$ cat src/rtl/ytydla_cacc_accumulator_if.sv
// Handshake/bus bundle for the CACC channel-loop accumulator.
// master = surrounding logic (CMAC, SDP, config); slave = the accumulator.
interface ytydla_cacc_accumulator_if #(
   parameter int DATA_W = 32,
   parameter int ACC_W  = 48,
   parameter int LEN_W  = 16
);
   logic              cfg_start;
   logic [LEN_W-1:0]  cfg_accum_len;
   logic [LEN_W-1:0]  cfg_out_num;
   logic              accu2cacc_valid;
   logic [DATA_W-1:0] accu2cmac_aggregation;
   logic              cacc2sdp_valid;
   logic              cacc2sdp_ready;
   logic [ACC_W-1:0]  cacc2sdp_data;
   logic              cacc_busy;
   logic              cacc_done;
   logic              cacc_ovf_err;
   logic              cacc_sat_flag;

   modport master (
      output cfg_start, cfg_accum_len, cfg_out_num,
      output accu2cacc_valid, accu2cmac_aggregation, cacc2sdp_ready,
      input  cacc2sdp_valid, cacc2sdp_data,
      input  cacc_busy, cacc_done, cacc_ovf_err, cacc_sat_flag
   );

   modport slave (
      input  cfg_start, cfg_accum_len, cfg_out_num,
      input  accu2cacc_valid, accu2cmac_aggregation, cacc2sdp_ready,
      output cacc2sdp_valid, cacc2sdp_data,
      output cacc_busy, cacc_done, cacc_ovf_err, cacc_sat_flag
   );
endinterface

$ cat src/rtl/ytydla_cacc_accumulator.sv
// Channel-loop accumulator with 4-entry FWFT result FIFO toward SDP.
// Optional macro YTYDLA_CACC_SAT_EN: saturate instead of wrap, report via cacc_sat_flag.
module ytydla_cacc_accumulator #(
   parameter int DATA_W = 32,
   parameter int ACC_W  = 48,
   parameter int LEN_W  = 16
) (
   input  logic                          ytydla_core_clk,
   input  logic                          ytydla_core_rst_n,
   ytydla_cacc_accumulator_if.slave      bus
);
   typedef enum logic [1:0] {ST_IDLE, ST_RUN, ST_DRAIN} state_t;

   state_t                  r_state;
   logic [LEN_W-1:0]        r_len_m1;
   logic [LEN_W-1:0]        r_num_m1;
   logic [LEN_W-1:0]        r_beat_cnt;
   logic [LEN_W-1:0]        r_res_cnt;
   logic signed [ACC_W-1:0] r_acc;
   logic                    r_busy;
   logic                    r_done;
   logic                    r_ovf;
   logic                    r_sat;

   logic signed [ACC_W-1:0] r_mem [4];
   logic [1:0]              r_wptr;
   logic [1:0]              r_rptr;
   logic [2:0]              r_count;

   logic signed [DATA_W-1:0] w_agg;
   logic signed [ACC_W-1:0]  w_ext;
   logic signed [ACC_W-1:0]  w_base;
   logic signed [ACC_W-1:0]  w_sum;
   logic                     w_clamp;
   logic                     w_beat;
   logic                     w_last_beat;
   logic                     w_last_res;
   logic                     w_full;
   logic                     w_pop;
   logic                     w_push;
   logic                     w_drop;

   assign w_agg  = bus.accu2cmac_aggregation;
   assign w_ext  = ACC_W'(w_agg);
   assign w_base = (r_beat_cnt == '0) ? '0 : r_acc;

`ifdef YTYDLA_CACC_SAT_EN
   logic signed [ACC_W:0] w_wide;
   assign w_wide  = (ACC_W+1)'(w_base) + (ACC_W+1)'(w_ext);
   // Overflow shows up as disagreement between the guard bit and the sign bit.
   assign w_clamp = w_wide[ACC_W] ^ w_wide[ACC_W-1];
   always_comb begin
      if (!w_clamp)
         w_sum = w_wide[ACC_W-1:0];
      else if (w_wide[ACC_W])
         w_sum = {1'b1, {(ACC_W-1){1'b0}}};
      else
         w_sum = {1'b0, {(ACC_W-1){1'b1}}};
   end
`else
   assign w_clamp = 1'b0;
   assign w_sum   = w_base + w_ext;
`endif

   assign w_beat      = (r_state == ST_RUN) && bus.accu2cacc_valid;
   assign w_last_beat = w_beat && (r_beat_cnt == r_len_m1);
   assign w_last_res  = (r_res_cnt == r_num_m1);
   assign w_full      = (r_count == 3'd4);
   assign w_pop       = (r_count != 3'd0) && bus.cacc2sdp_ready;
   // The adder tree cannot stall, so a push into a full FIFO with no pop is lost.
   assign w_push      = w_last_beat && (!w_full || w_pop);
   assign w_drop      = w_last_beat && w_full && !w_pop;

   always_ff @(posedge ytydla_core_clk or negedge ytydla_core_rst_n) begin
      if (!ytydla_core_rst_n) begin
         r_state    <= ST_IDLE;
         r_len_m1   <= '0;
         r_num_m1   <= '0;
         r_beat_cnt <= '0;
         r_res_cnt  <= '0;
         r_acc      <= '0;
         r_busy     <= 1'b0;
         r_done     <= 1'b0;
         r_ovf      <= 1'b0;
         r_sat      <= 1'b0;
      end else begin
         r_done <= 1'b0;
         case (r_state)
            ST_IDLE: begin
               if (bus.cfg_start) begin
                  r_len_m1   <= (bus.cfg_accum_len == '0) ? '0 : bus.cfg_accum_len - LEN_W'(1);
                  r_num_m1   <= (bus.cfg_out_num == '0) ? '0 : bus.cfg_out_num - LEN_W'(1);
                  r_beat_cnt <= '0;
                  r_res_cnt  <= '0;
                  r_acc      <= '0;
                  r_ovf      <= 1'b0;
                  r_sat      <= 1'b0;
                  r_busy     <= 1'b1;
                  r_state    <= ST_RUN;
               end
            end
            ST_RUN: begin
               if (w_beat) begin
                  if (w_clamp)
                     r_sat <= 1'b1;
                  if (w_last_beat) begin
                     r_acc      <= '0;
                     r_beat_cnt <= '0;
                     r_res_cnt  <= r_res_cnt + LEN_W'(1);
                     if (w_drop)
                        r_ovf <= 1'b1;
                     if (w_last_res)
                        r_state <= ST_DRAIN;
                  end else begin
                     r_acc      <= w_sum;
                     r_beat_cnt <= r_beat_cnt + LEN_W'(1);
                  end
               end
            end
            ST_DRAIN: begin
               if (r_count == 3'd0) begin
                  r_state <= ST_IDLE;
                  r_busy  <= 1'b0;
                  r_done  <= 1'b1;
               end
            end
            default: r_state <= ST_IDLE;
         endcase
      end
   end

   always_ff @(posedge ytydla_core_clk or negedge ytydla_core_rst_n) begin
      if (!ytydla_core_rst_n) begin
         r_wptr  <= '0;
         r_rptr  <= '0;
         r_count <= '0;
         for (int i = 0; i < 4; i++)
            r_mem[i] <= '0;
      end else begin
         if (w_push) begin
            r_mem[r_wptr] <= w_sum;
            r_wptr        <= r_wptr + 2'd1;
         end
         if (w_pop)
            r_rptr <= r_rptr + 2'd1;
         case ({w_push, w_pop})
            2'b10:   r_count <= r_count + 3'd1;
            2'b01:   r_count <= r_count - 3'd1;
            default: r_count <= r_count;
         endcase
      end
   end

   assign bus.cacc2sdp_valid = (r_count != 3'd0);
   assign bus.cacc2sdp_data  = r_mem[r_rptr];
   assign bus.cacc_busy      = r_busy;
   assign bus.cacc_done      = r_done;
   assign bus.cacc_ovf_err   = r_ovf;
   assign bus.cacc_sat_flag  = r_sat;
endmodule

$ cat src/flat_wrapper.sv
// flat-port wrapper written by rule: the top's interface ports become plain ports
module ytydla_cacc_accumulator_flat 
#(
   parameter int DATA_W = 32,
   parameter int ACC_W  = 48,
   parameter int LEN_W  = 16
)
  (ytydla_core_clk, ytydla_core_rst_n, bus_cfg_start, bus_cfg_accum_len, bus_cfg_out_num, bus_accu2cacc_valid, bus_accu2cmac_aggregation, bus_cacc2sdp_ready, bus_cacc2sdp_valid, bus_cacc2sdp_data, bus_cacc_busy, bus_cacc_done, bus_cacc_ovf_err, bus_cacc_sat_flag);
  ytydla_cacc_accumulator_if #(.DATA_W(DATA_W), .ACC_W(ACC_W), .LEN_W(LEN_W)) bus_i ();
  input  logic ytydla_core_clk;
  input  logic ytydla_core_rst_n;
  input wire logic [$bits(bus_i.cfg_start)-1:0] bus_cfg_start;
  input wire logic [$bits(bus_i.cfg_accum_len)-1:0] bus_cfg_accum_len;
  input wire logic [$bits(bus_i.cfg_out_num)-1:0] bus_cfg_out_num;
  input wire logic [$bits(bus_i.accu2cacc_valid)-1:0] bus_accu2cacc_valid;
  input wire logic [$bits(bus_i.accu2cmac_aggregation)-1:0] bus_accu2cmac_aggregation;
  input wire logic [$bits(bus_i.cacc2sdp_ready)-1:0] bus_cacc2sdp_ready;
  output wire logic [$bits(bus_i.cacc2sdp_valid)-1:0] bus_cacc2sdp_valid;
  output wire logic [$bits(bus_i.cacc2sdp_data)-1:0] bus_cacc2sdp_data;
  output wire logic [$bits(bus_i.cacc_busy)-1:0] bus_cacc_busy;
  output wire logic [$bits(bus_i.cacc_done)-1:0] bus_cacc_done;
  output wire logic [$bits(bus_i.cacc_ovf_err)-1:0] bus_cacc_ovf_err;
  output wire logic [$bits(bus_i.cacc_sat_flag)-1:0] bus_cacc_sat_flag;
  assign bus_i.cfg_start = bus_cfg_start;
  assign bus_i.cfg_accum_len = bus_cfg_accum_len;
  assign bus_i.cfg_out_num = bus_cfg_out_num;
  assign bus_i.accu2cacc_valid = bus_accu2cacc_valid;
  assign bus_i.accu2cmac_aggregation = bus_accu2cmac_aggregation;
  assign bus_i.cacc2sdp_ready = bus_cacc2sdp_ready;
  assign bus_cacc2sdp_valid = bus_i.cacc2sdp_valid;
  assign bus_cacc2sdp_data = bus_i.cacc2sdp_data;
  assign bus_cacc_busy = bus_i.cacc_busy;
  assign bus_cacc_done = bus_i.cacc_done;
  assign bus_cacc_ovf_err = bus_i.cacc_ovf_err;
  assign bus_cacc_sat_flag = bus_i.cacc_sat_flag;
  ytydla_cacc_accumulator #(.DATA_W(DATA_W), .ACC_W(ACC_W), .LEN_W(LEN_W)) u_core (.ytydla_core_clk(ytydla_core_clk), .ytydla_core_rst_n(ytydla_core_rst_n), .bus(bus_i));
endmodule
$ cat config.mk
export PLATFORM = asap7
export DESIGN_NAME = ytydla_cacc_accumulator_flat
export DESIGN_NICKNAME = d
export VERILOG_FILES = /design/src/rtl/ytydla_cacc_accumulator_if.sv /design/src/rtl/ytydla_cacc_accumulator.sv /design/src/flat_wrapper.sv
export SDC_FILE = /design/constraint.sdc
export NUM_CORES = 1
export LEC_CHECK = 0
export BUFFER_PORTS_ARGS = -buffer_cell BUFx2_ASAP7_75t_R
export CORE_MARGIN = 1
export CORE_UTILIZATION = 65
export CORNER = WC
export CTS_BUF_LIST = BUFx4_ASAP7_75t_R
export DETAILED_ROUTE_END_ITERATION = 10
export PLACE_DENSITY = 0.88
export SKIP_CTS_REPAIR_TIMING = 1
export SYNTH_ARGS = -nofsm -noshare
export SYNTH_HDL_FRONTEND = slang
export SYNTH_SLANG_ARGS = --single-unit
export TNS_END_PERCENT = 20
$ cat constraint.sdc
# times in ps, capacitances in fF
create_clock -name ytydla_core_clk -period 2130 [get_ports ytydla_core_clk]
set_input_delay 213 -clock ytydla_core_clk [delete_from_list [all_inputs] [get_ports ytydla_core_clk]]
set_output_delay 213 -clock ytydla_core_clk [all_outputs]
set_load 3 [all_outputs]
==> results of run 1 <==
[critical path: stages, from the launching register on]
cell and delay (ps):
DFFASRHQNx1_ASAP7_75t_R 84, BUFx5_ASAP7_75t_R 79, BUFx5_ASAP7_75t_R 140, BUFx5_ASAP7_75t_R 128
NAND2x1_ASAP7_75t_R 31, OA211x2_ASAP7_75t_R 66, AO21x1_ASAP7_75t_R 38, BUFx2_ASAP7_75t_R 39
[through the flow]
stage / utilization [%] / cells / hold WS (ps) / cell area, sq um
final: 71.5 / 2807 / 73.4 / 335
after global routing: 71.5 / 2807 / 63.5 / 335
after floorplan: - / 2538 / 79.8 / 321
after CTS: 71.5 / 2807 / 73.4 / 335
after global placement: 69.6 / 2705 / 83.2 / 326
after detailed placement: 69.6 / 2705 / 85.9 / 326
[layer usage]
metal	vias to the layer above	routed length (microns)
M1	8013	-
M2	11859	2030
M3	1861	3290
M4	196	1030
M5	2	196
M6	0	0
M7	-	0
[worst min path at each step]
stage                                           from                               end  slack (ps)
floorplan           u_core.bus.cacc_busy$_DFFE_PN0P_  u_core.bus.cacc_busy$_DFFE_PN0P_          80
global placement    u_core.bus.cacc_busy$_DFFE_PN0P_  u_core.bus.cacc_busy$_DFFE_PN0P_          83
detailed placement   u_core.r_num_m1[13]$_DFFE_PN0P_   u_core.r_num_m1[13]$_DFFE_PN0P_          86
CTS                             bus_cfg_accum_len[0]    u_core.r_len_m1[0]$_DFFE_PN0P_          73
global route                       ytydla_core_rst_n      u_core.r_mem[83]$_DFFE_PN0P_          63
finish                             ytydla_core_rst_n      u_core.r_mem[83]$_DFFE_PN0P_          73
[area by class of cell]
cell class	instances	area (sq um)
Multi-Input combinational cell	1576	168
Fill cell	2251	134
Sequential cell	316	120
Tie cell	317	13.9
Timing Repair Buffer	142	10.8
Inverter	194	8.50
Clock buffer	69	7.04
Tap cell	160	4.67
Clock inverter	33	2.04
[cell families (layout without fill, tap and decap cells)]
kind of cell / after synthesis / count (layout)
XOR/XNOR: 182 / 182
flip-flops: 316 / 316
AND/OR/NAND/NOR: 689 / 689
buffers and inverters: 329 / 438
adder cells (fa/ha/maj): 18 / 18
AO/OA/AOI/OAI: 687 / 687
other: 2 / 317
[flip-flops by register name (all words and copies together), names as in the netlist, 3 cells and up]
signal and flops:
u_core.r_num_m1 16, u_core.r_len_m1 16, u_core.r_res_cnt 16, u_core.r_mem 192
u_core.r_count 3, u_core.r_acc 48, u_core.r_beat_cnt 16
[power by group]
part,internal [uW],switching (uW)
Sequential,143,22.3
Clock,48.4,52.9
Combinational,177,207
[cell usage after synthesis, drive strengths merged (17+ instances only)]
cell       instances  area [sq um]
DFFASRHQN        316           120
NAND2            280          24.5
AO21             220          19.2
OA21             208          21.2
INV              194          8.49
BUF              135          10.5
XNOR2            115          18.5
AND2              87          7.73
NOR2              83          7.32
OA211             71          8.28
XOR2              67          10.7
OR3               62          5.42
AND3              61          5.34
AO22              48          6.39
OAI21             43          5.02
OR2               39          3.41
AND4              35          3.57
AOI21             31          3.62
OR4               25          2.55
OAI22             20          2.92
MAJ               17          2.23
==> report_table.html, run 1 <==
<table>
<tr><th>Metric</th><th>Value</th></tr>
<tr><th colspan="2">Layout</th></tr>
<tr><td>N_diodes</td><td>0</td></tr>
<tr><td>Total number of nets in the final design</td><td>2671</td></tr>
<tr><td>Synth-to-layout area growth</td><td>9.06%</td></tr>
<tr><td>Fraction of layout cells with a size suffix above 1</td><td>33.2%</td></tr>
<tr><td>Commonest non-fill, non-tap cells in the layout</td><td>316 x DFFASRHQNx1_ASAP7_75t_R, 316 x TIEHIx1_ASAP7_75t_R, 280 x NAND2x1_ASAP7_75t_R, 220 x AO21x1_ASAP7_75t_R, 208 x OA21x2_ASAP7_75t_R</td></tr>
<tr><th colspan="2">Route</th></tr>
<tr><td>Vias/cell</td><td>7.81</td></tr>
<tr><td>Antenna violation net count after detailed routing</td><td>0</td></tr>
<tr><td>First DRT Iteration DRCs</td><td>549</td></tr>
<tr><td>DR vias</td><td>21931</td></tr>
<tr><td>Total DRC errors in the routed layout</td><td>0</td></tr>
<tr><td>Initial DRT Pass Iterations</td><td>4</td></tr>
<tr><td>Wire length reported by the detailed router</td><td>6.54 mm</td></tr>
<tr><td>Routed length per placed instance</td><td>2.33 microns</td></tr>
<tr><th colspan="2">Logic synthesis</th></tr>
<tr><td>Register area share after synthesis</td><td>39.0%</td></tr>
<tr><td>Complex-gate fraction of the synthesized area</td><td>24.3%</td></tr>
<tr><td>Basic-gate share of the synthesized area counting and, or, nand and nor cells</td><td>20.2%</td></tr>
<tr><td>Synth Instances</td><td>2223</td></tr>
<tr><td>Post-synthesis adder-cell area fraction</td><td>0.792%</td></tr>
<tr><td>Synthesized area</td><td>307 sq um</td></tr>
<tr><td>Proportion of register bits with asynchronous set or reset after synthesis</td><td>100%</td></tr>
<tr><td>Synthesized area divided by synthesized cell count</td><td>0.138 sq um</td></tr>
<tr><td>XOR/XNOR Fraction of Synth Area</td><td>9.51%</td></tr>
<tr><td>Top FF cell, synth</td><td>DFFASRHQNx1_ASAP7_75t_R</td></tr>
<tr><td>Yosys Warn Count</td><td>1</td></tr>
<tr><td>Flip-flop and latch count after synthesis</td><td>316</td></tr>
<tr><td>Combinational family with the most area after synthesis</td><td>compound AO/OA/AOI/OAI gates</td></tr>
<tr><td>Count of distinct cell types in the synthesized netlist</td><td>46</td></tr>
<tr><th colspan="2">Die</th></tr>
<tr><td>Top-level port count</td><td>122</td></tr>
<tr><td>Standard-cell rows</td><td>80</td></tr>
<tr><td>Initial Util</td><td>65.6%</td></tr>
<tr><td>Horiz. Die Dim</td><td>23.7 microns</td></tr>
<tr><td>Die Y</td><td>23.7 microns</td></tr>
<tr><td>Core area</td><td>469 sq um</td></tr>
<tr><td>DIE AREA</td><td>564 sq um</td></tr>
<tr><th colspan="2">Timing</th></tr>
<tr><td>Period Utilization, post-route</td><td>50.9%</td></tr>
<tr><td>Slew at the pin closest to its max-slew limit</td><td>283 ps</td></tr>
<tr><td>Final setup violating endpoints</td><td>0</td></tr>
<tr><td>Crit path time final</td><td>1085 ps</td></tr>
<tr><td>Final hold vios</td><td>0</td></tr>
<tr><td>Sum Neg Setup Slack</td><td>0 ps</td></tr>
<tr><td>FMAX</td><td>922 MHz</td></tr>
<tr><td>Worst rel slew slack</td><td>11.4%</td></tr>
<tr><td>Setup clock skew after layout</td><td>13.0 ps</td></tr>
<tr><td>Max Transition Viols Final</td><td>0</td></tr>
<tr><td>Post-route setup slack</td><td>1045 ps</td></tr>
<tr><td>Unrepaired setup endpoints after global routing</td><td>no</td></tr>
<tr><th colspan="2">Setup path</th></tr>
<tr><td>Worst path required time</td><td>1917 ps</td></tr>
<tr><td>Kind of start point of the critical path</td><td>register</td></tr>
<tr><td>CP endpoint kind</td><td>output port</td></tr>
<tr><td>Terminus of the critical flop-to-flop path</td><td>u_core.r_mem[80]$_DFFE_PN0P_</td></tr>
<tr><td>Reg-to-reg slack, setup</td><td>1084 ps</td></tr>
<tr><td>Maximum fanout encountered on the critical timing path</td><td>73</td></tr>
<tr><td>Endpoint of the worst setup timing path</td><td>bus_cacc2sdp_data[8]</td></tr>
<tr><td>Start point of the critical path</td><td>u_core.r_rptr[0]$_DFFE_PN0P_</td></tr>
<tr><td>Critical path class</td><td>register to output port</td></tr>
<tr><td>R2R cell count</td><td>16</td></tr>
<tr><td>Critical register-to-register path startpoint</td><td>u_core.r_beat_cnt[0]$_DFFE_PN0P_</td></tr>
<tr><td>Arrival time worst endpoint</td><td>872 ps</td></tr>
<tr><th colspan="2">Placed design</th></tr>
<tr><td>Quantity of I/O buffers inserted on ports</td><td>120</td></tr>
<tr><td>Total half-perimeter wirelength after legalization and detailed placement</td><td>4.67 mm</td></tr>
<tr><td>Pre-CTS setup slack</td><td>1100 ps</td></tr>
<tr><td>Final estimated routing congestion in global placement</td><td>0.671</td></tr>
<tr><th colspan="2">Job</th></tr>
<tr><td>Max Cap Violations</td><td>0</td></tr>
<tr><th colspan="2">Clocking</th></tr>
<tr><td>TritonCTS clock tree</td><td>built</td></tr>
<tr><td>Buffers from clock root to sink, at most</td><td>3</td></tr>
<tr><td>TritonCTS buffer count</td><td>54</td></tr>
<tr><td>Root buf cell</td><td>BUFx4_ASAP7_75t_R</td></tr>
<tr><td># H-tree levels</td><td>2</td></tr>
<tr><td>Worst-skew pair later-pin latency</td><td>156 ps</td></tr>
<tr><td>Clock edge transition at the registers on the reported setup and hold paths</td><td>32 ps</td></tr>
<tr><td>Clock sink total</td><td>316</td></tr>
<tr><th colspan="2">Pwr</th></tr>
<tr><td>Total power per unit cell area</td><td>1950 mW/mm^2</td></tr>
<tr><td>VDD IR max</td><td>1270 uV</td></tr>
<tr><td>Sum of internal, switching and leakage power</td><td>654 uW</td></tr>
<tr><td>Pleak</td><td>3.42 uW</td></tr>
<tr><th colspan="2">Global route</th></tr>
<tr><td>Busiest grt layer</td><td>M2</td></tr>
<tr><td>Overflow left after global routing</td><td>0</td></tr>
<tr><td>Global-route track usage on M2</td><td>32.6%</td></tr>
<tr><td>Pin count of the biggest net entering global routing</td><td>86</td></tr>
<tr><td>Number of global-route vias before repair</td><td>19952</td></tr>
<tr><td>Total GRT Usage</td><td>13.9%</td></tr>
<tr><td>Fraction of M3 tracks used by global routing</td><td>29.1%</td></tr>
<tr><td>M4 GRT Util</td><td>3.35%</td></tr>
<tr><td>Wire length of the first global-routing pass</td><td>10.3 mm</td></tr>
<tr><th colspan="2">Outcome</th></tr>
<tr><td>Outcome</td><td>finished, final reports clean</td></tr>
<tr><th colspan="2">Hold path</th></tr>
<tr><td>Path class of the lowest-slack min-delay path</td><td>input pin to asynchronous set/reset pin</td></tr>
</table>
No activity file was read; power rests on OpenSTA's default activity.
==> run 2: changes to the inputs <==
--- a/config.mk
+++ b/config.mk
@@ -7,11 +7,11 @@
 export LEC_CHECK = 0
 export BUFFER_PORTS_ARGS = -buffer_cell BUFx2_ASAP7_75t_R
 export CORE_MARGIN = 1
-export CORE_UTILIZATION = 65
+export CORE_UTILIZATION = 63
 export CORNER = WC
 export CTS_BUF_LIST = BUFx4_ASAP7_75t_R
 export DETAILED_ROUTE_END_ITERATION = 10
-export PLACE_DENSITY = 0.88
+export PLACE_DENSITY = 0.86
 export SKIP_CTS_REPAIR_TIMING = 1
 export SYNTH_ARGS = -nofsm -noshare
 export SYNTH_HDL_FRONTEND = slang
==> constraint.sdc (replaced) <==
# times in ps, capacitances in fF
create_clock -name ytydla_core_clk -period 1010 [get_ports ytydla_core_clk]
set_input_delay 101 -clock ytydla_core_clk [delete_from_list [all_inputs] [get_ports ytydla_core_clk]]
set_output_delay 101 -clock ytydla_core_clk [all_outputs]
set_load 3 [all_outputs]
==> run 2 against run 1 <==
First-iteration DRC count up 17%; register-to-register slack worse by 1000 ps; cell count up 2.0%; via count up 1.3%; final area up 1.4%; utilization down 0.97 points; sequential power up 110%; clock skew up 3.5 ps; wire length up 2.8%; non-clock buffer count up 56; hold slack worse by 59 ps.
==> report_table.html, run 2 (same netlist as run 1, synthesis figures left out) <==
<table>
<tr><th>Metric</th><th>Value</th></tr>
<tr><th colspan="2">Outcome</th></tr>
<tr><td>Outcome</td><td>finished, final reports clean (unchanged)</td></tr>
<tr><th colspan="2">Route</th></tr>
<tr><td>Initial DRT Pass Iterations</td><td>5 (was 4)</td></tr>
<tr><td>First DRT Iteration DRCs</td><td>640 (was 549)</td></tr>
<tr><td>Total DRC errors in the routed layout</td><td>0 (unchanged)</td></tr>
<tr><td>DR vias</td><td>22217 (was 21931)</td></tr>
<tr><td>Antenna violation net count after detailed routing</td><td>0 (unchanged)</td></tr>
<tr><td>Routed length per placed instance</td><td>2.35 microns (was 2.33 microns)</td></tr>
<tr><td>Routed M2 length</td><td>2.10 mm (was 2.03 mm)</td></tr>
<tr><td>Total M4 wirelength after detailed routing</td><td>1.04 mm (was 1.03 mm)</td></tr>
<tr><td>Wire length reported by the detailed router</td><td>6.72 mm (was 6.54 mm)</td></tr>
<tr><td>Vias/cell</td><td>7.76 (was 7.81)</td></tr>
<tr><td>M3 wire length</td><td>3.37 mm (was 3.29 mm)</td></tr>
<tr><th colspan="2">Die</th></tr>
<tr><td>Standard-cell rows</td><td>81 (was 80)</td></tr>
<tr><td>DIE AREA</td><td>580 sq um (was 564 sq um)</td></tr>
<tr><td>Horiz. Die Dim</td><td>24.1 microns (was 23.7 microns)</td></tr>
<tr><td>Initial Util</td><td>63.8% (was 65.6%)</td></tr>
<tr><td>Core area</td><td>482 sq um (was 469 sq um)</td></tr>
<tr><td>Die Y</td><td>24.1 microns (was 23.7 microns)</td></tr>
<tr><td>Top-level port count</td><td>122 (unchanged)</td></tr>
<tr><th colspan="2">Timing</th></tr>
<tr><td>Period Utilization, post-route</td><td>95.0%</td></tr>
<tr><td>Crit path time final</td><td>960 ps</td></tr>
<tr><td>Setup clock skew after layout</td><td>16.5 ps (was 13.0 ps)</td></tr>
<tr><td>FMAX</td><td>1040 MHz</td></tr>
<tr><td>Unrepaired setup endpoints after global routing</td><td>no (unchanged)</td></tr>
<tr><td>Sum Neg Setup Slack</td><td>0 ps (unchanged)</td></tr>
<tr><td>Slew at the pin closest to its max-slew limit</td><td>252 ps (was 283 ps)</td></tr>
<tr><td>Final hold vios</td><td>0 (unchanged)</td></tr>
<tr><td>Worst rel slew slack</td><td>21.3% (was 11.4%)</td></tr>
<tr><td>Hold Worst Slack</td><td>14.2 ps (was 73.4 ps)</td></tr>
<tr><td>Final setup violating endpoints</td><td>0 (unchanged)</td></tr>
<tr><td>Max Transition Viols Final</td><td>0 (unchanged)</td></tr>
<tr><th colspan="2">Placed design</th></tr>
<tr><td>Final estimated routing congestion in global placement</td><td>0.638 (was 0.671)</td></tr>
<tr><td>Quantity of I/O buffers inserted on ports</td><td>120 (unchanged)</td></tr>
<tr><td>Total half-perimeter wirelength after legalization and detailed placement</td><td>4.75 mm (was 4.67 mm)</td></tr>
<tr><th colspan="2">Layout</th></tr>
<tr><td>Fraction of layout cells with a size suffix above 1</td><td>34.5% (was 33.2%)</td></tr>
<tr><td>Max FFs per register</td><td>192 (unchanged)</td></tr>
<tr><td>Register ranked first by flip-flop count</td><td>u_core.r_mem (unchanged)</td></tr>
<tr><td>Commonest non-fill, non-tap cells in the layout</td><td>316 x DFFASRHQNx1_ASAP7_75t_R, 316 x TIEHIx1_ASAP7_75t_R, 280 x NAND2x1_ASAP7_75t_R, 219 x AO21x1_ASAP7_75t_R, 208 x OA21x2_ASAP7_75t_R (was 316 x DFFASRHQNx1_ASAP7_75t_R, 316 x TIEHIx1_ASAP7_75t_R, 280 x NAND2x1_ASAP7_75t_R, 220 x AO21x1_ASAP7_75t_R, 208 x OA21x2_ASAP7_75t_R)</td></tr>
<tr><td>Total number of nets in the final design</td><td>2728 (was 2671)</td></tr>
<tr><td>Synth-to-layout area growth</td><td>10.6% (was 9.06%)</td></tr>
<tr><td>Registers with the highest flip-flop counts</td><td>u_core.r_mem: 192 flops, u_core.r_acc: 48 flops (unchanged)</td></tr>
<tr><td>Final core utilization</td><td>70.5% (was 71.5%)</td></tr>
<tr><td>N_diodes</td><td>0 (unchanged)</td></tr>
<tr><th colspan="2">Pwr</th></tr>
<tr><td>VDD IR max</td><td>2130 uV (was 1270 uV)</td></tr>
<tr><td>Pleak</td><td>3.50 uW (was 3.42 uW)</td></tr>
<tr><td>Total power per unit cell area</td><td>4080 mW/mm^2 (was 1950 mW/mm^2)</td></tr>
<tr><td>Sum of internal, switching and leakage power</td><td>1390 uW (was 654 uW)</td></tr>
<tr><th colspan="2">Global route</th></tr>
<tr><td>Pin count of the biggest net entering global routing</td><td>86 (unchanged)</td></tr>
<tr><td>Busiest grt layer</td><td>M2 (unchanged)</td></tr>
<tr><td>Number of global-route vias before repair</td><td>20249 (was 19952)</td></tr>
<tr><td>Global-route track usage on M2</td><td>31.4% (was 32.6%)</td></tr>
<tr><td>M4 GRT Util</td><td>3.91% (was 3.35%)</td></tr>
<tr><td>Wire length of the first global-routing pass</td><td>10.4 mm (was 10.3 mm)</td></tr>
<tr><td>Fraction of M3 tracks used by global routing</td><td>28.3% (was 29.1%)</td></tr>
<tr><td>Overflow left after global routing</td><td>0 (unchanged)</td></tr>
<tr><td>Total GRT Usage</td><td>13.6% (was 13.9%)</td></tr>
<tr><th colspan="2">Setup path</th></tr>
<tr><td>Kind of start point of the critical path</td><td>register (unchanged)</td></tr>
<tr><td>Largest delay share family, worst path</td><td>compound AO/OA/AOI/OAI gates (was buffers and inverters)</td></tr>
<tr><td>Arrival time worst endpoint</td><td>1080 ps (was 872 ps)</td></tr>
<tr><td>Slowest stage cell, crit path</td><td>DFFASRHQNx1_ASAP7_75t_R (was BUFx5_ASAP7_75t_R)</td></tr>
<tr><td>CP endpoint kind</td><td>register (was output port)</td></tr>
<tr><td>Maximum fanout encountered on the critical timing path</td><td>22 (was 73)</td></tr>
<tr><td>Cell with the most instances on the worst path</td><td>AO21x1_ASAP7_75t_R (was BUFx5_ASAP7_75t_R)</td></tr>
<tr><td>Crit path buffers/inverters</td><td>0 (was 4)</td></tr>
<tr><td>Critical path class</td><td>register to register (was register to output port)</td></tr>
<tr><td>Worst path required time</td><td>1130 ps (was 1917 ps)</td></tr>
<tr><td>Delay of the slowest cell on the worst path</td><td>116 ps (was 140 ps)</td></tr>
<tr><td>Critical path, cell by cell</td><td>AND4x1, AND2x4, AO21x1, FAx1, OR2x2, OA211x2, OA22x2, OA211x2, OR4x1, AO21x1, AO22x2, AO31x2, AO21x2, AO21x1, XOR2x2, AO22x2 (was BUFx5, BUFx5, BUFx5, NAND2x1, OA211x2, AO21x1, BUFx2)</td></tr>
<tr><th colspan="2">Clocking</th></tr>
<tr><td># H-tree levels</td><td>2 (unchanged)</td></tr>
<tr><td>TritonCTS clock tree</td><td>built (unchanged)</td></tr>
<tr><td>TritonCTS buffer count</td><td>55 (was 54)</td></tr>
<tr><td>Buffers from clock root to sink, at most</td><td>3 (unchanged)</td></tr>
<tr><td>Clock sink total</td><td>316 (unchanged)</td></tr>
<tr><td>Root buf cell</td><td>BUFx4_ASAP7_75t_R (unchanged)</td></tr>
<tr><td>Worst-skew pair later-pin latency</td><td>160 ps (was 156 ps)</td></tr>
<tr><td>Clock edge transition at the registers on the reported setup and hold paths</td><td>30 ps (was 32 ps)</td></tr>
<tr><th colspan="2">Hold path</th></tr>
<tr><td>Path class of the lowest-slack min-delay path</td><td>input pin to asynchronous set/reset pin (unchanged)</td></tr>
<tr><th colspan="2">Job</th></tr>
<tr><td>Max Cap Violations</td><td>0 (unchanged)</td></tr>
</table>
run 2: changes by cell type in the layout (fill, tap and decap cells not counted):
| cell | change |
|---|---|
| AO21x1_ASAP7_75t_R | -1 |
| INVx4_ASAP7_75t_R | +1 |
| BUFx4_ASAP7_75t_R | +5 |
| BUFx6f_ASAP7_75t_R | +3 |
| INVx3_ASAP7_75t_R | -1 |
| BUFx3_ASAP7_75t_R | +3 |
| BUFx2_ASAP7_75t_R | +49 |
| AO21x2_ASAP7_75t_R | +1 |
| BUFx8_ASAP7_75t_R | +1 |
| INVx5_ASAP7_75t_R | -1 |
| INVx2_ASAP7_75t_R | -6 |
run 2: final timing paths:
kind	start	end	slack (ps)	cells past startpoint
setup / recovery	u_core.r_beat_cnt[10]$_DFFE_PN0P_	u_core.r_acc[32]$_DFFE_PN0P_	50	16
hold / removal	ytydla_core_rst_n	u_core.r_mem[55]$_DFFE_PN0P_	14	4
setup reg to reg	u_core.r_beat_cnt[10]$_DFFE_PN0P_	u_core.r_acc[32]$_DFFE_PN0P_	50	16
min in group ytydla_core_clk	bus_cfg_out_num[14]	u_core.r_num_m1[14]$_DFFE_PN0P_	15	4
hold reg to reg	u_core.r_num_m1[10]$_DFFE_PN0P_	u_core.r_num_m1[10]$_DFFE_PN0P_	85	1
max in group asynchronous	ytydla_core_rst_n	u_core.r_mem[190]$_DFFE_PN0P_	746	6
run 2: cell type report:
class	count	area, sq um
clock buffer	74	7.55
sequential	316	120
tap	162	4.72
fill	2327	142
tie	317	13.9
inverter	194	8.50
multi-input combinational	1576	169
timing repair buffer	198	15.3
clock inverter	26	1.60
run 2: where the power goes:
group / switching, uW / leakage [uW] / internal (uW)
clock: 110 / 0.143 / 107
combinational: 440 / 2.51 / 377
sequential: 47.7 / 0.847 / 301
total: 598 / 3.50 / 785
run 2: routing by layer:
layer,share of wire (%),up-vias
M5,3.1,2
M7,0.045,-
M1,-,8125
M2,31,12156
M4,15,188
M3,50,1744
M6,0,2
run 2: tightest hold or removal path, stage by stage:
cell and delay (ps):
BUFx2_ASAP7_75t_R 19, BUFx2_ASAP7_75t_R 23, BUFx2_ASAP7_75t_R 24, BUFx8_ASAP7_75t_R 40
run 2: stage by stage:
step,cells,area (sq um),worst slack [ps]
global route,2863,340,19.5
global placement,2720,327,74.4
CTS,2820,337,52.7
floorplan,2538,322,0.709
finish,2863,340,50.2
detailed placement,2720,327,62.3
==> run 3: changes to the inputs <==
--- a/config.mk
+++ b/config.mk
@@ -6,12 +6,14 @@
 export NUM_CORES = 1
 export LEC_CHECK = 0
 export BUFFER_PORTS_ARGS = -buffer_cell BUFx2_ASAP7_75t_R
+export CELL_PAD_IN_SITES_DETAIL_PLACEMENT = 2
+export CELL_PAD_IN_SITES_GLOBAL_PLACEMENT = 2
 export CORE_MARGIN = 1
-export CORE_UTILIZATION = 63
+export CORE_UTILIZATION = 43
 export CORNER = WC
 export CTS_BUF_LIST = BUFx4_ASAP7_75t_R
 export DETAILED_ROUTE_END_ITERATION = 10
-export PLACE_DENSITY = 0.86
+export PLACE_DENSITY = 0.85
 export SKIP_CTS_REPAIR_TIMING = 1
 export SYNTH_ARGS = -nofsm -noshare
 export SYNTH_HDL_FRONTEND = slang
==> run 3 against run 2 <==
The run now ends with slew limit unresolved; sequential power about the same; largest cell class unchanged; power up 3.3%; wire length up 28%; count of clock-buffer cells in the layout up 15; first-iteration DRC count down 35%; sequential share of layout area down 0.48 points.
==> report_table.html, run 3 (same netlist as run 1, synthesis figures left out) <==
<table>
<tr><th>Metric</th><th>Value</th></tr>
<tr><th colspan="2">Layout</th></tr>
<tr><td>Commonest non-fill, non-tap cells in the layout</td><td>316 x DFFASRHQNx1_ASAP7_75t_R, 316 x TIEHIx1_ASAP7_75t_R, 280 x NAND2x1_ASAP7_75t_R, 219 x AO21x1_ASAP7_75t_R, 208 x OA21x2_ASAP7_75t_R (unchanged)</td></tr>
<tr><td>Register ranked first by flip-flop count</td><td>u_core.r_mem (unchanged)</td></tr>
<tr><td>Registers with the highest flip-flop counts</td><td>u_core.r_mem: 192 flops, u_core.r_acc: 48 flops (unchanged)</td></tr>
<tr><td>Total number of nets in the final design</td><td>2746 (was 2728)</td></tr>
<tr><td>N_diodes</td><td>0 (unchanged)</td></tr>
<tr><td>Final std cell area, no fill</td><td>345 sq um (was 340 sq um)</td></tr>
<tr><td>Fraction of layout cells with a size suffix above 1</td><td>35.0% (was 34.5%)</td></tr>
<tr><td>Max FFs per register</td><td>192 (unchanged)</td></tr>
<tr><td>Layout Cells excl Fill</td><td>2964 (was 2863)</td></tr>
<tr><td>Synth-to-layout area growth</td><td>12.1% (was 10.6%)</td></tr>
<tr><th colspan="2">Setup path</th></tr>
<tr><td>Critical path class</td><td>register to register (unchanged)</td></tr>
<tr><td>Kind of start point of the critical path</td><td>register (unchanged)</td></tr>
<tr><td>CP endpoint kind</td><td>register (unchanged)</td></tr>
<tr><td>Terminus of the critical flop-to-flop path</td><td>u_core.r_mem[80]$_DFFE_PN0P_ (was u_core.r_acc[32]$_DFFE_PN0P_)</td></tr>
<tr><td>Maximum fanout encountered on the critical timing path</td><td>22 (unchanged)</td></tr>
<tr><td>R2R cell count</td><td>16 (unchanged)</td></tr>
<tr><td>Worst path required time</td><td>1130 ps (about the same)</td></tr>
<tr><td>Critical register-to-register path startpoint</td><td>u_core.r_beat_cnt[8]$_DFFE_PN0P_ (was u_core.r_beat_cnt[10]$_DFFE_PN0P_)</td></tr>
<tr><td>Reg-to-reg slack, setup</td><td>34 ps (was 50 ps)</td></tr>
<tr><td>Arrival time worst endpoint</td><td>1097 ps (was 1080 ps)</td></tr>
<tr><th colspan="2">Global route</th></tr>
<tr><td>Wire length of the first global-routing pass</td><td>12.4 mm (was 10.4 mm)</td></tr>
<tr><td>Pin count of the biggest net entering global routing</td><td>82 (was 86)</td></tr>
<tr><td>Number of global-route vias before repair</td><td>21527 (was 20249)</td></tr>
<tr><td>Overflow left after global routing</td><td>0 (unchanged)</td></tr>
<tr><td>Total GRT Usage</td><td>11.7% (was 13.6%)</td></tr>
<tr><th colspan="2">Hold path</th></tr>
<tr><td>Worst Hold Launch</td><td>bus_cfg_accum_len[11]</td></tr>
<tr><td>Path class of the lowest-slack min-delay path</td><td>input pin to register (was input pin to asynchronous set/reset pin)</td></tr>
<tr><td>Hold endpoint</td><td>u_core.r_len_m1[11]$_DFFE_PN0P_</td></tr>
<tr><td>Instance count along the most critical hold path</td><td>4</td></tr>
<tr><th colspan="2">Timing</th></tr>
<tr><td>Sum Neg Setup Slack</td><td>0 ps (unchanged)</td></tr>
<tr><td>Setup clock skew after layout</td><td>14.6 ps (was 16.5 ps)</td></tr>
<tr><td>Slew at the pin closest to its max-slew limit</td><td>326 ps (was 252 ps)</td></tr>
<tr><td>Crit path time final</td><td>976 ps (was 960 ps)</td></tr>
<tr><td>Unrepaired setup endpoints after global routing</td><td>no (unchanged)</td></tr>
<tr><td>Hold Worst Slack</td><td>17.3 ps (was 14.2 ps)</td></tr>
<tr><td>FMAX</td><td>1020 MHz (was 1040 MHz)</td></tr>
<tr><td>Final hold vios</td><td>0 (unchanged)</td></tr>
<tr><td>Max Transition Viols Final</td><td>18 (was 0)</td></tr>
<tr><td>Final setup violating endpoints</td><td>0 (unchanged)</td></tr>
<tr><td>Post-route setup slack</td><td>33.9 ps (was 50.2 ps)</td></tr>
<tr><td>Worst rel slew slack</td><td>-2.02% (was 21.3%)</td></tr>
<tr><td>Period Utilization, post-route</td><td>96.6% (was 95.0%)</td></tr>
<tr><th colspan="2">Die</th></tr>
<tr><td>Standard-cell rows</td><td>98 (was 81)</td></tr>
<tr><td>DIE AREA</td><td>826 sq um (was 580 sq um)</td></tr>
<tr><td>Die Y</td><td>28.7 microns (was 24.1 microns)</td></tr>
<tr><td>Top-level port count</td><td>122 (unchanged)</td></tr>
<tr><td>Horiz. Die Dim</td><td>28.7 microns (was 24.1 microns)</td></tr>
<tr><td>Core area</td><td>706 sq um (was 482 sq um)</td></tr>
<tr><td>Initial Util</td><td>43.5% (was 63.8%)</td></tr>
<tr><th colspan="2">Job</th></tr>
<tr><td>Max Cap Violations</td><td>0 (unchanged)</td></tr>
<tr><th colspan="2">Route</th></tr>
<tr><td>Total DRC errors in the routed layout</td><td>0 (unchanged)</td></tr>
<tr><td>Initial DRT Pass Iterations</td><td>4 (was 5)</td></tr>
<tr><td>Wire length reported by the detailed router</td><td>8.59 mm (was 6.72 mm)</td></tr>
<tr><td>First DRT Iteration DRCs</td><td>413 (was 640)</td></tr>
<tr><td>DR vias</td><td>23071 (was 22217)</td></tr>
<tr><td>Routed length per placed instance</td><td>2.90 microns (was 2.35 microns)</td></tr>
<tr><td>Antenna violation net count after detailed routing</td><td>0 (unchanged)</td></tr>
<tr><td>Vias/cell</td><td>7.78 (was 7.76)</td></tr>
<tr><th colspan="2">Placed design</th></tr>
<tr><td>Final estimated routing congestion in global placement</td><td>0.594 (was 0.638)</td></tr>
<tr><td>Quantity of I/O buffers inserted on ports</td><td>120 (unchanged)</td></tr>
<tr><td>Total half-perimeter wirelength after legalization and detailed placement</td><td>5.81 mm (was 4.75 mm)</td></tr>
<tr><td>Number of placed instances with taps included</td><td>2811 (was 2720)</td></tr>
<tr><td>Pre-CTS setup slack</td><td>45.5 ps (was 62.3 ps)</td></tr>
<tr><td>Post-DP Area</td><td>330 sq um (was 327 sq um)</td></tr>
<tr><th colspan="2">Outcome</th></tr>
<tr><td>Outcome</td><td>complete, but fails checks (was finished, final reports clean)</td></tr>
<tr><td>Violations in the final reports</td><td>slew limit</td></tr>
<tr><th colspan="2">Clocking</th></tr>
<tr><td># H-tree levels</td><td>2 (unchanged)</td></tr>
<tr><td>Clock sink total</td><td>316 (unchanged)</td></tr>
<tr><td>Root buf cell</td><td>BUFx4_ASAP7_75t_R (unchanged)</td></tr>
<tr><td>TritonCTS clock tree</td><td>built (unchanged)</td></tr>
<tr><td>Buffers from clock root to sink, at most</td><td>3 (unchanged)</td></tr>
<tr><td>Clock edge transition at the registers on the reported setup and hold paths</td><td>28 ps (was 30 ps)</td></tr>
<tr><td>TritonCTS buffer count</td><td>58 (was 55)</td></tr>
<tr><td>Worst-skew pair later-pin latency</td><td>158 ps (was 160 ps)</td></tr>
<tr><th colspan="2">Pwr</th></tr>
<tr><td>Pleak</td><td>3.54 uW (was 3.50 uW)</td></tr>
<tr><td>Total power per unit cell area</td><td>4160 mW/mm^2 (was 4080 mW/mm^2)</td></tr>
<tr><td>VDD IR max</td><td>1690 uV (was 2130 uV)</td></tr>
</table>
run 3: cell count changes in the layout (fill, tap and decap cells not counted), sizes merged:
cell  delta
INV     -13
BUF     +30
run 3: stage by stage:
step | power, uW | util [%]
after floorplan | 1040 | -
after global placement | 1180 | 46.8
after detailed placement | 1190 | 46.8
after CTS | 1420 | 48.2
after global routing | 1490 | 48.8
final | 1430 | 48.8
run 3: where the power goes:
group          switching (uW)  internal [uW]  total, uW
logic                     461            380        844
clock network             113            125        238
registers                49.6            301        352
total                     623            807       1430
run 3: worst max-delay path by stage:
stage | start | endpoint | slack [ps] | cells after the start
5_1_grt | u_core.r_beat_cnt[8]$_DFFE_PN0P_ | u_core.r_mem[80]$_DFFE_PN0P_ | 18 | 16
2_1_floorplan | u_core.r_beat_cnt[11]$_DFFE_PN0P_ | u_core.r_acc[32]$_DFFE_PN0P_ | 0.7 | 20
6_report | u_core.r_beat_cnt[8]$_DFFE_PN0P_ | u_core.r_mem[80]$_DFFE_PN0P_ | 34 | 16
4_1_cts | u_core.r_beat_cnt[8]$_DFFE_PN0P_ | u_core.r_mem[80]$_DFFE_PN0P_ | 36 | 16
3_3_place_gp | u_core.r_beat_cnt[8]$_DFFE_PN0P_ | u_core.r_acc[32]$_DFFE_PN0P_ | 60 | 16
3_5_place_dp | u_core.r_beat_cnt[8]$_DFFE_PN0P_ | u_core.r_mem[32]$_DFFE_PN0P_ | 45 | 16
run 3: layer usage:
metal	GRT usage, %	vias up	routed length [microns]
M7	0	-	0
M6	0	0	1
M5	2.33	2	213
M4	2.26	138	709
M3	25.1	1205	4490
M2	27.3	13566	3180
M1	-	8160	-
run 3: critical path, cell delays in order (launching register included):
cell and delay [ps]:
DFFASRHQNx1_ASAP7_75t_R 116, AND4x1_ASAP7_75t_R 70, AND2x4_ASAP7_75t_R 61, AO21x1_ASAP7_75t_R 48, FAx1_ASAP7_75t_R 52, OR2x2_ASAP7_75t_R 48
OA211x2_ASAP7_75t_R 53, OA22x2_ASAP7_75t_R 46, OA211x2_ASAP7_75t_R 49, OR4x1_ASAP7_75t_R 75, AO21x1_ASAP7_75t_R 45, AO22x2_ASAP7_75t_R 50
AO31x2_ASAP7_75t_R 39, AO21x2_ASAP7_75t_R 50, AO21x1_ASAP7_75t_R 38, XOR2x2_ASAP7_75t_R 60, OA21x2_ASAP7_75t_R 37
run 3: area by class of cell:
class,instances,area [sq um]
Clock buffer,89,9.08
Multi-Input combinational cell,1576,169
Inverter,194,8.50
Fill cell,4660,361
Tie cell,317,13.9
Timing Repair Buffer,213,16.8
Sequential cell,316,120
Clock inverter,13,0.846
Tap cell,246,7.17
